**config.mk**
```make
export PLATFORM = ihp-sg13g2
export DESIGN_NAME = bfm_ahbmaster_cmd
export DESIGN_NICKNAME = d
export VERILOG_FILES = /design/src/rtl/bfm_ahbmaster_cmd.sv
export SDC_FILE = /design/constraint.sdc
export NUM_CORES = 1
export LEC_CHECK = 0
export BUFFER_PORTS_ARGS = -buffer_cell sg13g2_buf_2
export CORE_AREA = 18 18 148 151
export DETAILED_ROUTE_END_ITERATION = 10
export DIE_AREA = 0 0 166 169
export MAX_ROUTING_LAYER = Metal4
export PLACE_DENSITY = 0.74
export SLEW_MARGIN = 20
export SYNTH_ARGS = -nofsm -noshare
export SYNTH_HDL_FRONTEND = slang
export SYNTH_SLANG_ARGS = --single-unit
```
**constraint.sdc**
```tcl
create_clock -name HCLK -period 1.6 [get_ports HCLK]
set_input_delay 0 -clock HCLK [delete_from_list [all_inputs] [get_ports HCLK]]
set_output_delay 0 -clock HCLK [all_outputs]
set_load 0.01 [all_outputs]
```
**src/rtl/bfm_ahbmaster_cmd.sv**
```systemverilog
`timescale 1ns/1ps
`default_nettype none
// ============================================================================
// Module   : bfm_ahbmaster_cmd
// Purpose  : AHB-Lite single-transfer master stage. Takes one read/write
//            command at a time on a valid/ready port, runs one NONSEQ SINGLE
//            transfer (address phase, then data phase) and returns read data
//            and error status on a valid/ready response port.
// Options  : BFM_AHBM_TIMEOUT_EN - when defined, an 8-bit wait counter aborts
//            an ADDR or DATA phase after TIMEOUT cycles of HREADY low.
// Revision : 1.0 - initial release
// ============================================================================
module bfm_ahbmaster_cmd #(
  parameter int         AWIDTH  = 10,
  parameter logic [3:0] HPROT_V = 4'h3,
  parameter int         TIMEOUT = 64
) (
  input  logic              HCLK,
  input  logic              HRESET,
  // command port
  input  logic              CMD_VALID,
  output logic              CMD_READY,
  input  logic              CMD_WRITE,
  input  logic [AWIDTH-1:0] CMD_ADDR,
  input  logic [2:0]        CMD_SIZE,
  input  logic [31:0]       CMD_WDATA,
  // response port
  output logic              RSP_VALID,
  input  logic              RSP_READY,
  output logic [31:0]       RSP_RDATA,
  output logic              RSP_ERROR,
  // AHB-Lite master outputs
  output logic [AWIDTH-1:0] HADDR,
  output logic              HWRITE,
  output logic [2:0]        HSIZE,
  output logic [1:0]        HTRANS,
  output logic [2:0]        HBURST,
  output logic              HMASTLOCK,
  output logic [3:0]        HPROT,
  output logic [31:0]       HWDATA,
  // AHB-Lite master inputs
  input  logic [31:0]       HRDATA,
  input  logic              HREADY,
  input  logic              HRESP
);

  localparam logic [1:0] c_ST_IDLE = 2'd0;
  localparam logic [1:0] c_ST_ADDR = 2'd1;
  localparam logic [1:0] c_ST_DATA = 2'd2;
  localparam logic [1:0] c_ST_RESP = 2'd3;

  localparam logic [1:0] c_HTRANS_IDLE   = 2'b00;
  localparam logic [1:0] c_HTRANS_NONSEQ = 2'b10;
  localparam logic [2:0] c_HBURST_SINGLE = 3'b000;

  logic [1:0]        r_state;
  logic [1:0]        w_next;

  logic [AWIDTH-1:0] r_haddr;
  logic              r_hwrite;
  logic [2:0]        r_hsize;
  logic [31:0]       r_wdata;

  logic [31:0]       r_rsp_rdata;
  logic              r_rsp_error;

  logic              w_accept;
  logic              w_misalign;
  logic              w_illegal;
  logic              w_timeout;

  assign w_accept = CMD_VALID && CMD_READY;

  // Alignment of the byte address to the requested transfer size
  always_comb begin
    w_misalign = 1'b0;
    case (CMD_SIZE)
      3'd1:    w_misalign = CMD_ADDR[0];
      3'd2:    w_misalign = |CMD_ADDR[1:0];
      default: w_misalign = 1'b0;
    endcase
  end

  assign w_illegal = (CMD_SIZE > 3'd2) || w_misalign;

`ifdef BFM_AHBM_TIMEOUT_EN
  localparam logic [7:0] c_WAIT_LAST = 8'(TIMEOUT - 1);

  logic [7:0] r_wait_cnt;

  // Wait counter: cleared on every state change, counts HREADY-low cycles in ADDR/DATA
  always_ff @(posedge HCLK) begin
    if (HRESET) begin
      r_wait_cnt <= 8'd0;
    end else if (r_state != w_next) begin
      r_wait_cnt <= 8'd0;
    end else if (((r_state == c_ST_ADDR) || (r_state == c_ST_DATA)) && !HREADY) begin
      r_wait_cnt <= r_wait_cnt + 8'd1;
    end
  end

  // The last permitted wait cycle ends the phase with an error instead of waiting on
  assign w_timeout = ((r_state == c_ST_ADDR) || (r_state == c_ST_DATA)) &&
                     !HREADY && (r_wait_cnt == c_WAIT_LAST);
`else
  assign w_timeout = 1'b0;
`endif

  // State register
  always_ff @(posedge HCLK) begin
    if (HRESET) begin
      r_state <= c_ST_IDLE;
    end else begin
      r_state <= w_next;
    end
  end

  // Next-state decode
  always_comb begin
    w_next = r_state;
    case (r_state)
      c_ST_IDLE: begin
        if (w_accept) begin
          w_next = w_illegal ? c_ST_RESP : c_ST_ADDR;
        end
      end
      c_ST_ADDR: begin
        if (HREADY) begin
          w_next = c_ST_DATA;
        end else if (w_timeout) begin
          w_next = c_ST_RESP;
        end
      end
      c_ST_DATA: begin
        if (HREADY || w_timeout) begin
          w_next = c_ST_RESP;
        end
      end
      c_ST_RESP: begin
        if (RSP_READY) begin
          w_next = c_ST_IDLE;
        end
      end
      default: w_next = c_ST_IDLE;
    endcase
  end

  // State-derived outputs; command port is closed while reset is asserted
  always_comb begin
    CMD_READY = (r_state == c_ST_IDLE) && !HRESET;
    RSP_VALID = (r_state == c_ST_RESP);
    HTRANS    = (r_state == c_ST_ADDR) ? c_HTRANS_NONSEQ : c_HTRANS_IDLE;
    HWDATA    = ((r_state == c_ST_DATA) && r_hwrite) ? r_wdata : 32'd0;
  end

  // Address-phase controls, loaded only for legal commands and held afterwards
  always_ff @(posedge HCLK) begin
    if (HRESET) begin
      r_haddr  <= '0;
      r_hwrite <= 1'b0;
      r_hsize  <= 3'd0;
      r_wdata  <= 32'd0;
    end else if (w_accept && !w_illegal) begin
      r_haddr  <= CMD_ADDR;
      r_hwrite <= CMD_WRITE;
      r_hsize  <= CMD_SIZE;
      r_wdata  <= CMD_WDATA;
    end
  end

  // Response registers: filled on completion/rejection, cleared once consumed
  always_ff @(posedge HCLK) begin
    if (HRESET) begin
      r_rsp_rdata <= 32'd0;
      r_rsp_error <= 1'b0;
    end else begin
      case (r_state)
        c_ST_IDLE: begin
          if (w_accept && w_illegal) begin
            r_rsp_rdata <= 32'd0;
            r_rsp_error <= 1'b1;
          end
        end
        c_ST_ADDR: begin
          if (!HREADY && w_timeout) begin
            r_rsp_rdata <= 32'd0;
            r_rsp_error <= 1'b1;
          end
        end
        c_ST_DATA: begin
          if (HREADY) begin
            r_rsp_rdata <= (!r_hwrite && !HRESP) ? HRDATA : 32'd0;
            r_rsp_error <= HRESP;
          end else if (w_timeout) begin
            r_rsp_rdata <= 32'd0;
            r_rsp_error <= 1'b1;
          end
        end
        c_ST_RESP: begin
          if (RSP_READY) begin
            r_rsp_rdata <= 32'd0;
            r_rsp_error <= 1'b0;
          end
        end
        default: begin
          r_rsp_rdata <= 32'd0;
          r_rsp_error <= 1'b0;
        end
      endcase
    end
  end

  assign RSP_RDATA = r_rsp_rdata;
  assign RSP_ERROR = r_rsp_error;

  assign HADDR     = r_haddr;
  assign HWRITE    = r_hwrite;
  assign HSIZE     = r_hsize;
  assign HBURST    = c_HBURST_SINGLE;
  assign HMASTLOCK = 1'b0;
  assign HPROT     = HPROT_V;

endmodule
`default_nettype wire
```
==> results of run 1 <==
==> layer usage <==
metal   global-route usage [%]  part of all wire, %  up-vias
Metal5                       -                    0        -
Metal4                       0                  1.1        0
Metal3                    13.9                   44       50
Metal2                    23.0                   55     1666
Metal1                       -                    -     2006
==> synth_stat cells <==
library cell	number	area share, %
buf_16	1	0.61
nor3_2	1	0.22
tielo	1	0.097
nand2_1	3	0.29
nor2_1	3	0.29
or2_1	2	0.24
nor2b_1	58	7.1
and3_1	2	0.34
inv_1	2	0.15
tiehi	1	0.097
nand2b_2	1	0.19
nor4_2	1	0.29
buf_2	2	0.24
a21o_1	2	0.34
and2_1	67	8.1
buf_1	33	3.2
nor2_2	1	0.15
a221oi_1	1	0.19
a21oi_2	2	0.39
nand3_1	20	2.4
buf_8	5	1.6
a21oi_1	22	2.7
o21ai_1	22	2.7
mux2_1	58	14
nand2b_1	3	0.36
dfrbpq_1	81	53
nor3_1	2	0.24
or3_1	1	0.17
==> metrics by stage <==
stage                     area, um^2  cells
after detailed placement        9470    650
after floorplan                 8100    486
after global routing           11300    763
after CTS                      11300    763
final                          11300    763
after global placement          9470    650
==> power by group through the flow <==
| stage | Combinational [mW] | Sequential, mW | Clock (mW) |
|---|---|---|---|
| floorplan | 0.311 | 2.86 | 0 |
| global placement | 0.415 | 2.86 | 0 |
| detailed placement | 0.421 | 2.87 | 0 |
| CTS | 0.549 | 2.84 | 1.37 |
| global route | 0.603 | 2.84 | 1.45 |
| finish | 0.560 | 2.84 | 1.32 |
==> flip-flops by register name, indices dropped and copies added (netlist names) <==
signal,cells
RSP_RDATA,32
r_wdata,32
HADDR,10
HSIZE,3
r_state,2
HWRITE,1
RSP_ERROR,1
==> repair_timing <==
item / 4_1_cts / 5_1_grt
hold buffers: 81 / 0
setup buffers: 0 / 0
hold endpoints to repair: 79 / 0
==> kinds of logic (layout without fill, tap and decap cells) <==
| logic type | Yosys count | count (layout) | share of synthesized area, % |
|---|---|---|---|
| AO/OA/AOI/OAI | 49 | 49 | 6.28 |
| buffers and inverters | 43 | 320 | 5.79 |
| flip-flops | 81 | 81 | 53.2 |
| multiplexers | 58 | 58 | 14.1 |
| other | 2 | 90 | 0.195 |
| AND/OR/NAND/NOR | 165 | 165 | 20.4 |
==> cells in the final DEF, fill, tap and decap left out, types with 22 or more instances in the layout <==
cell	count
a21oi_1	22
and2_1	67
buf_1	34
buf_2	171
dfrbpq_1	81
dlygate4sd3_1	81
mux2_1	58
nor2b_1	58
o21ai_1	22
tiehi	83
==> layout make-up <==
cell class	count	area share, %
clock inverter	15	0.724
inverter	2	0.0966
multi-input combinational	272	27.0
timing repair buffer	286	27.7
clock buffer	17	3.48
sequential	81	35.2
tie	90	5.80
==> final timing paths <==
path              depth (start not counted)                         to  slack [ps]                     from
setup / recovery                          6                 HWDATA[24]         160  r_state[0]$_SDFFE_PP0P_
hold / removal                            4    r_wdata[0]$_SDFFE_PP0P_          40                CMD_VALID
setup reg to reg                          6  RSP_RDATA[6]$_SDFFE_PP0P_         240  r_state[0]$_SDFFE_PP0P_
hold reg to reg                           2      HSIZE[2]$_SDFFE_PP0P_         280    HSIZE[2]$_SDFFE_PP0P_
==> critical path, cell delays in order, from the launching register on <==
cell      delay [ps]
dfrbpq_1         220
inv_1            100
and3_1           220
buf_2            170
buf_1            170
and2_1           130
buf_2             90
==> reports/results.ini, run 1 <==
[timing]
maxSlewViolCount=0
worst_pin_slew_ps=393
fmax_ghz=0.697
setup_viol=0
setup_ws_ps=165
period_needed_ps=1440
finalHoldViolCount=0
setup_tns_ps=0
fin_crit_sh_pct=89.7
relSlewSlack_pct=84.3
rsz0062_at_grt=no
drv_fanout=1
clock_skew_ps=2.13
hold-worst-slack_ps=35.3

[status]
status=finished with violations
violations=max-fanout violations

[routing]
routedWlPerCell_um=24.2
wl_metal2_um=10100
drc=0
dr_wl_metal3_um=8170
vias=3722
route.metal4.wl_um=205
finalWirelength_um=18400
drt-initial-drc-count=181
via_per_inst=4.88
detail-route-antenna-nets=0
drt_first_pass_iters=4

[synth]
synth_cell_types=28
seq_area_frac_synth_pct=53.2
ys_ff_latch=81
syn_inst=398
synth_warnings=1
syn_area_um2=7460
avgSynthCellArea_um2=18.7

[worst_setup_path]
worstSetupEndpointType=output pin
required_ps=1600
crit_type=reg2out
cp-start-kind=flop
worstPathArrival_ps=1440
worstPathMaxFanout=8

[clocking]
cts_buffers=17
cts_root_buf=buf_4
clock_sinks=81
clkLatencyLatePin_ps=330
cts_tree=done
cts.reportedPaths.clkPinSlew_ps=30
htreeDepth=4
cts_resized=0
clock_path_buffers=2

[die]
die_w_um=166
coreArea_um2=16700
io_pins=175
tap_cells=0
die_height_um=169
num_rows=34
initial_core_util_pct=44.8
dieArea_um2=28100

[placement]
io_buffers=165
dpl_worst_slack_ps=238
place_congestion=0.705
dp_hpwl_um=13500

[final_layout]
n_antenna_cell=0
layout-drive-gt1-share_pct=25.4
fin_util_pct=67.7
nets=834
seq_area_um2=3970
synthToLayoutAreaGrowth_pct=51.1
multi_input_area_um2=3040
num-fill-cells=774

[grt]
overflow=0
antenna_found_initial=0
grt_use_total_pct=12.5
grt_start_max_net_pins=17
first_global_vias=4040
grt_pass1_wl_um=28300

[pwr]
switching_power_uw=798
p_leak_nw=427
p_per_area_nw_per_um2=419
p_comb_share_pct=11.9
total_power_mw=4.72
ir_worst_vdd_v=0.00658
internal-power_mw=3.92
seqPwrFrac_pct=60.1
power.share.clock_pct=28.0
switching_share_pct=16.9

[min_path]
min_path_type=in2reg

[run]
cap_violations=0

Note: power is estimated with default switching activity, not from simulation.
==> run 2: changes to the inputs <==
--- a/config.mk
+++ b/config.mk
@@ -10,7 +10,7 @@
 export DETAILED_ROUTE_END_ITERATION = 10
 export DIE_AREA = 0 0 166 169
 export MAX_ROUTING_LAYER = Metal4
-export PLACE_DENSITY = 0.74
+export PLACE_DENSITY = 0.85
 export SLEW_MARGIN = 20
 export SYNTH_ARGS = -nofsm -noshare
 export SYNTH_HDL_FRONTEND = slang
==> run 2 against run 1 <==
  * The flow still finishes with violations (max-fanout violations)
  * Sequential power hardly changed
  * Hold slack got worse by 12 ps
  * Utilization is 0.12 points higher
  * Clock skew up 1.8 ps
  * Design area is 0.18% higher
  * Non-clock buffer count rose by 3
  * Global-route usage rose by 0.78 points
  * Total power grew 0.54%
  * Clock power is essentially flat
  * Maximum frequency is 5.6% lower
  * Critical endpoint is now RSP_RDATA[28]$_SDFFE_PP0P_
  * Largest power group unchanged
==> reports/results.ini, run 2 (synthesis gave the netlist of run 1 again) <==
[timing]
drv_fanout=1
clock_skew_ps=3.90
setup_tns_ps=0
finalHoldViolCount=0
fmax_ghz=0.658
fin_crit_sh_pct=95.1
period_needed_ps=1520
setup_viol=0
relSlewSlack_pct=84.7
worst_pin_slew_ps=383
maxSlewViolCount=0
rsz0062_at_grt=no

[final_layout]
multi_input_area_um2=3040
final_cells=766
final_cell_mix=buf_2, tiehi, dfrbpq_1, dlygate4sd3_1, and2_1
num-fill-cells=757
layout-drive-gt1-share_pct=25.2
layout_commonest_cell=buf_2
seq_area_um2=3970
n_antenna_cell=0
synthToLayoutAreaGrowth_pct=51.4
nets=837

[clocking]
cts_buffers=17
cts_tree=done
clock_sinks=81
cts_root_buf=buf_4
clock_path_buffers=2
cts_resized=0
clkLatencyLatePin_ps=340
htreeDepth=4
cts.reportedPaths.clkPinSlew_ps=40

[grt]
first_global_vias=4022
antenna_found_initial=0
overflow=0
grt_pass1_wl_um=29600
grt_start_max_net_pins=17
grt_use_total_pct=13.2

[pwr]
power.share.clock_pct=28.3
switching_power_uw=821
ir_worst_vdd_v=0.00766
p_leak_nw=430
p_comb_share_pct=11.9
switching_share_pct=17.3
internal-power_mw=3.92
seqPwrFrac_pct=59.7
p_per_area_nw_per_um2=420

[status]
status=finished with violations
violations=max-fanout violations

[die]
die_w_um=166
coreArea_um2=16700
tap_cells=0
io_pins=175
initial_core_util_pct=44.8
dieArea_um2=28100
num_rows=34
die_height_um=169

[min_path]
min_path_type=in2reg

[run]
cap_violations=0

[routing]
detail-route-antenna-nets=0
drt_first_pass_iters=4
finalWirelength_um=19900
drt-initial-drc-count=236
vias=3877
drc=0
routedWlPerCell_um=25.9
via_per_inst=5.06

[worst_setup_path]
worstPathArrival_ps=1740
crit_type=reg2reg
worstSetupEndpointType=flop
worstPathMaxFanout=7
required_ps=1820
cp-start-kind=flop

[placement]
dp_cells=653
io_buffers=165
dp_hpwl_um=13800
place_congestion=0.735

[run 2: final timing paths]
check | start | to | slack, ps | cells after the start
setup / recovery | r_state[0]$_SDFFE_PP0P_ | RSP_RDATA[28]$_SDFFE_PP0P_ | 80 | 7
hold / removal | CMD_VALID | r_state[1]$_SDFFE_PP0P_ | 20 | 4
setup reg to reg | r_state[0]$_SDFFE_PP0P_ | RSP_RDATA[28]$_SDFFE_PP0P_ | 80 | 7
hold reg to reg | HSIZE[2]$_SDFFE_PP0P_ | HSIZE[2]$_SDFFE_PP0P_ | 280 | 2
[run 2: layer usage]
layer | up-vias | track usage, % | wire [um]
Metal1 | 2015 | - | -
Metal4 | 0 | 0.0986 | 614
Metal3 | 86 | 13.7 | 8250
Metal2 | 1776 | 25.8 | 11000
Metal5 | - | - | 0
[run 2: power by group through the flow]
stage	clock network (mW)	registers (mW)	logic (mW)
after CTS	1.37	2.83	0.551
after detailed placement	0	2.86	0.423
after global routing	1.46	2.84	0.607
final	1.34	2.83	0.566
after global placement	0	2.86	0.413
after floorplan	0	2.86	0.311
[run 2: cell type report]
type	count	area share [%]
clock buffer	17	3.47
tie	90	5.78
sequential	81	35.1
inverter	2	0.0964
timing repair buffer	289	27.8
multi-input combinational	272	27.0
clock inverter	15	0.723
[run 2: metrics by stage]
step	instance area [um^2]	power (mW)	setup slack [ps]	hold WS (ps)	utilization, %
after floorplan	8100	3.17	469	109	-
after detailed placement	9490	3.29	223	181	57.0
after global placement	9490	3.28	286	176	57.0
after global routing	11300	4.90	5.20	15.1	67.8
after CTS	11300	4.75	95.9	10.9	67.8
final	11300	4.75	79.2	22.8	67.8
[run 2: repair_timing]
item,CTS,global route
setup buffers,0,0
hold buffers,81,0
hold endpoints to repair,79,0
[run 2: worst max-delay path, cell delays in order (launching register included)]
cell	delay, ps
dfrbpq_1	210
buf_1	140
nand2b_2	140
and3_1	100
nor3_2	90
buf_2	170
mux2_1	180
dlygate4sd3_1	370
==> run 3: changes to the inputs <==
--- a/config.mk
+++ b/config.mk
@@ -9,8 +9,10 @@
 export CORE_AREA = 18 18 148 151
 export DETAILED_ROUTE_END_ITERATION = 10
 export DIE_AREA = 0 0 166 169
+export HOLD_SLACK_MARGIN = 0.12
 export MAX_ROUTING_LAYER = Metal4
 export PLACE_DENSITY = 0.85
+export REMOVE_ABC_BUFFERS = 1
 export SLEW_MARGIN = 20
 export SYNTH_ARGS = -nofsm -noshare
 export SYNTH_HDL_FRONTEND = slang
==> run 3 against run 2 <==
  * The flow still finishes with violations (max-fanout violations)
  * Combinational power is 5.8% higher
  * Clock skew is 1.6 ps higher
  * First-iteration DRC count is 6.4% higher
  * Maximum frequency is 0.43% higher
  * Hold slack better by 130 ps
  * Critical path depth stayed put
  * Count of clock-buffer cells in the layout stayed put
  * Design area is 3.3% higher
  * Total power is 0.96% higher
  * Final cell count is 3.3% higher
  * Largest cell class unchanged
  * Largest power group unchanged
==> reports/results.ini, run 3 (synthesis gave the netlist of run 1 again) <==
[status]
status=finished with violations
violations=max-fanout violations

[worst_setup_path]
cp-start-kind=flop
cp-startpoint=r_state[1]$_SDFFE_PP0P_
worstPathMaxFanout=6
endpoint=HSIZE[1]$_SDFFE_PP0P_
worstReg2RegEnd=HSIZE[1]$_SDFFE_PP0P_
required_ps=1800
r2r_slack_ps=90
worstSetupEndpointType=flop
worstPathArrival_ps=1720
crit_type=reg2reg
rr_worst_depth=7
timing.rr.start=r_state[1]$_SDFFE_PP0P_

[routing]
wl_metal2_um=12100
drc=0
drt_first_pass_iters=4
vias=4010
finalWirelength_um=20600
dr_wl_metal3_um=8060
detail-route-antenna-nets=0
drt-initial-drc-count=251
route.metal4.wl_um=514
top_layer=Metal4
routedWlPerCell_um=26.1
via_per_inst=5.07

[grt]
grt_pass1_wl_um=31300
grt_use_total_pct=13.8
grt_start_max_net_pins=17
overflow=0
first_global_vias=4280
antenna_found_initial=0

[min_path]
min-delay-start=HREADY
whs_path_depth=5
min_path_type=in2reg

[timing]
setup_viol=0
maxSlewViolCount=0
drv_fanout=1
period_needed_ps=1510
relSlewSlack_pct=89.7
finalHoldViolCount=0
fin_crit_sh_pct=94.6
worst_pin_slew_ps=259
fmax_ghz=0.660
clock_skew_ps=5.55

[pwr]
total_power_mw=4.79
p_leak_nw=418
switching_share_pct=17.6
ir_worst_vdd_v=0.00816
seqPwrFrac_pct=59.2
p_per_area_nw_per_um2=411
p_comb_share_pct=12.5
switching_power_uw=845
power.share.clock_pct=28.3
internal-power_mw=3.95

[die]
initial_core_util_pct=44.8
die_height_um=169
coreArea_um2=16700
tap_cells=0
die_w_um=166
io_pins=175
dieArea_um2=28100
num_rows=34

[clocking]
cts.reportedPaths.clkPinSlew_ps=40
cts_tree=done
cts_buffers=17
clock_path_buffers=2
clock_sinks=81
htreeDepth=4
clkLatencyLatePin_ps=330
cts_root_buf=buf_4

[final_layout]
fin_util_pct=70.0
n_antenna_cell=0
synthToLayoutAreaGrowth_pct=56.4
nets=862
layout-drive-gt1-share_pct=24.5
final_cell_mix=buf_2, dlygate4sd3_1, tiehi, dfrbpq_1, and2_1
fin_area_um2=11700
layout_commonest_cell=buf_2

[placement]
placed_cell_area_um2=9530
place_congestion=0.723
dp_hpwl_um=14100
io_buffers=165

[run]
cap_violations=0

==> run 3: cell types whose count changed in the layout (fill, tap and decap cells not counted), sizes merged <==
cell and change:
dlygate4sd3 +19, buf +6
==> run 3: power by group through the flow <==
stage          Combinational, mW  Clock, mW  Sequential [mW]
2_1_floorplan              0.246          0             2.87
4_1_cts                    0.571       1.38             2.84
3_5_place_dp               0.425          0             2.87
6_report                   0.599       1.35             2.84
3_3_place_gp               0.412          0             2.86
5_1_grt                    0.639       1.47             2.84
==> run 3: repair_timing <==
| action | in CTS | in global routing |
|---|---|---|
| hold buffers | 100 | 0 |
| endpoints found under the hold margin | 80 | 0 |
| setup endpoints to repair | 0 | 22 |
| setup buffers | 0 | 2 |
| resized for setup | 0 | 5 |
==> run 3: layer usage <==
| layer | global-route usage, % | vias up |
|---|---|---|
| Metal1 | - | 2060 |
| Metal2 | 27.7 | 1862 |
| Metal3 | 13.5 | 88 |
| Metal4 | 0.460 | 0 |
| Metal5 | - | - |
==> run 3: worst max-delay path: stages (launching register included) <==
cell	delay, ps
dfrbpq_1	210
or2_1	130
a21oi_2	130
buf_1	170
buf_1	150
nand3_1	90
dlygate4sd3_1	400
a21oi_1	90
==> run 3: area by class of cell <==
type | count | area [um^2]
clock inverter | 15 | 81.6
tie | 90 | 653
sequential | 81 | 3970
fill | 708 | 4990
timing repair buffer | 314 | 3500
multi-input combinational | 272 | 3050
inverter | 2 | 10.9
clock buffer | 17 | 392
==> run 3: through the flow <==
step	cells	TNS [ps]	worst slack [ps]	hold slack, ps
4_1_cts	789	0	22.1	134
3_3_place_gp	657	0	313	174
5_1_grt	791	-11.1	-11.1	151
3_5_place_dp	657	0	237	184
2_1_floorplan	445	-17940	-452	35.9
6_report	791	0	85.6	150
==> run 3: how the worst min path moves through the flow <==
| stage | to | slack, ps |
|---|---|---|
| 2_1_floorplan | CMD_READY | 40 |
| 3_3_place_gp | HADDR[3]$_SDFFE_PP0P_ | 170 |
| 4_1_cts | RSP_RDATA[2]$_SDFFE_PP0P_ | 130 |
| 5_1_grt | RSP_RDATA[2]$_SDFFE_PP0P_ | 150 |
| 3_5_place_dp | r_wdata[23]$_SDFFE_PP0P_ | 180 |
| 6_report | RSP_RDATA[2]$_SDFFE_PP0P_ | 150 |
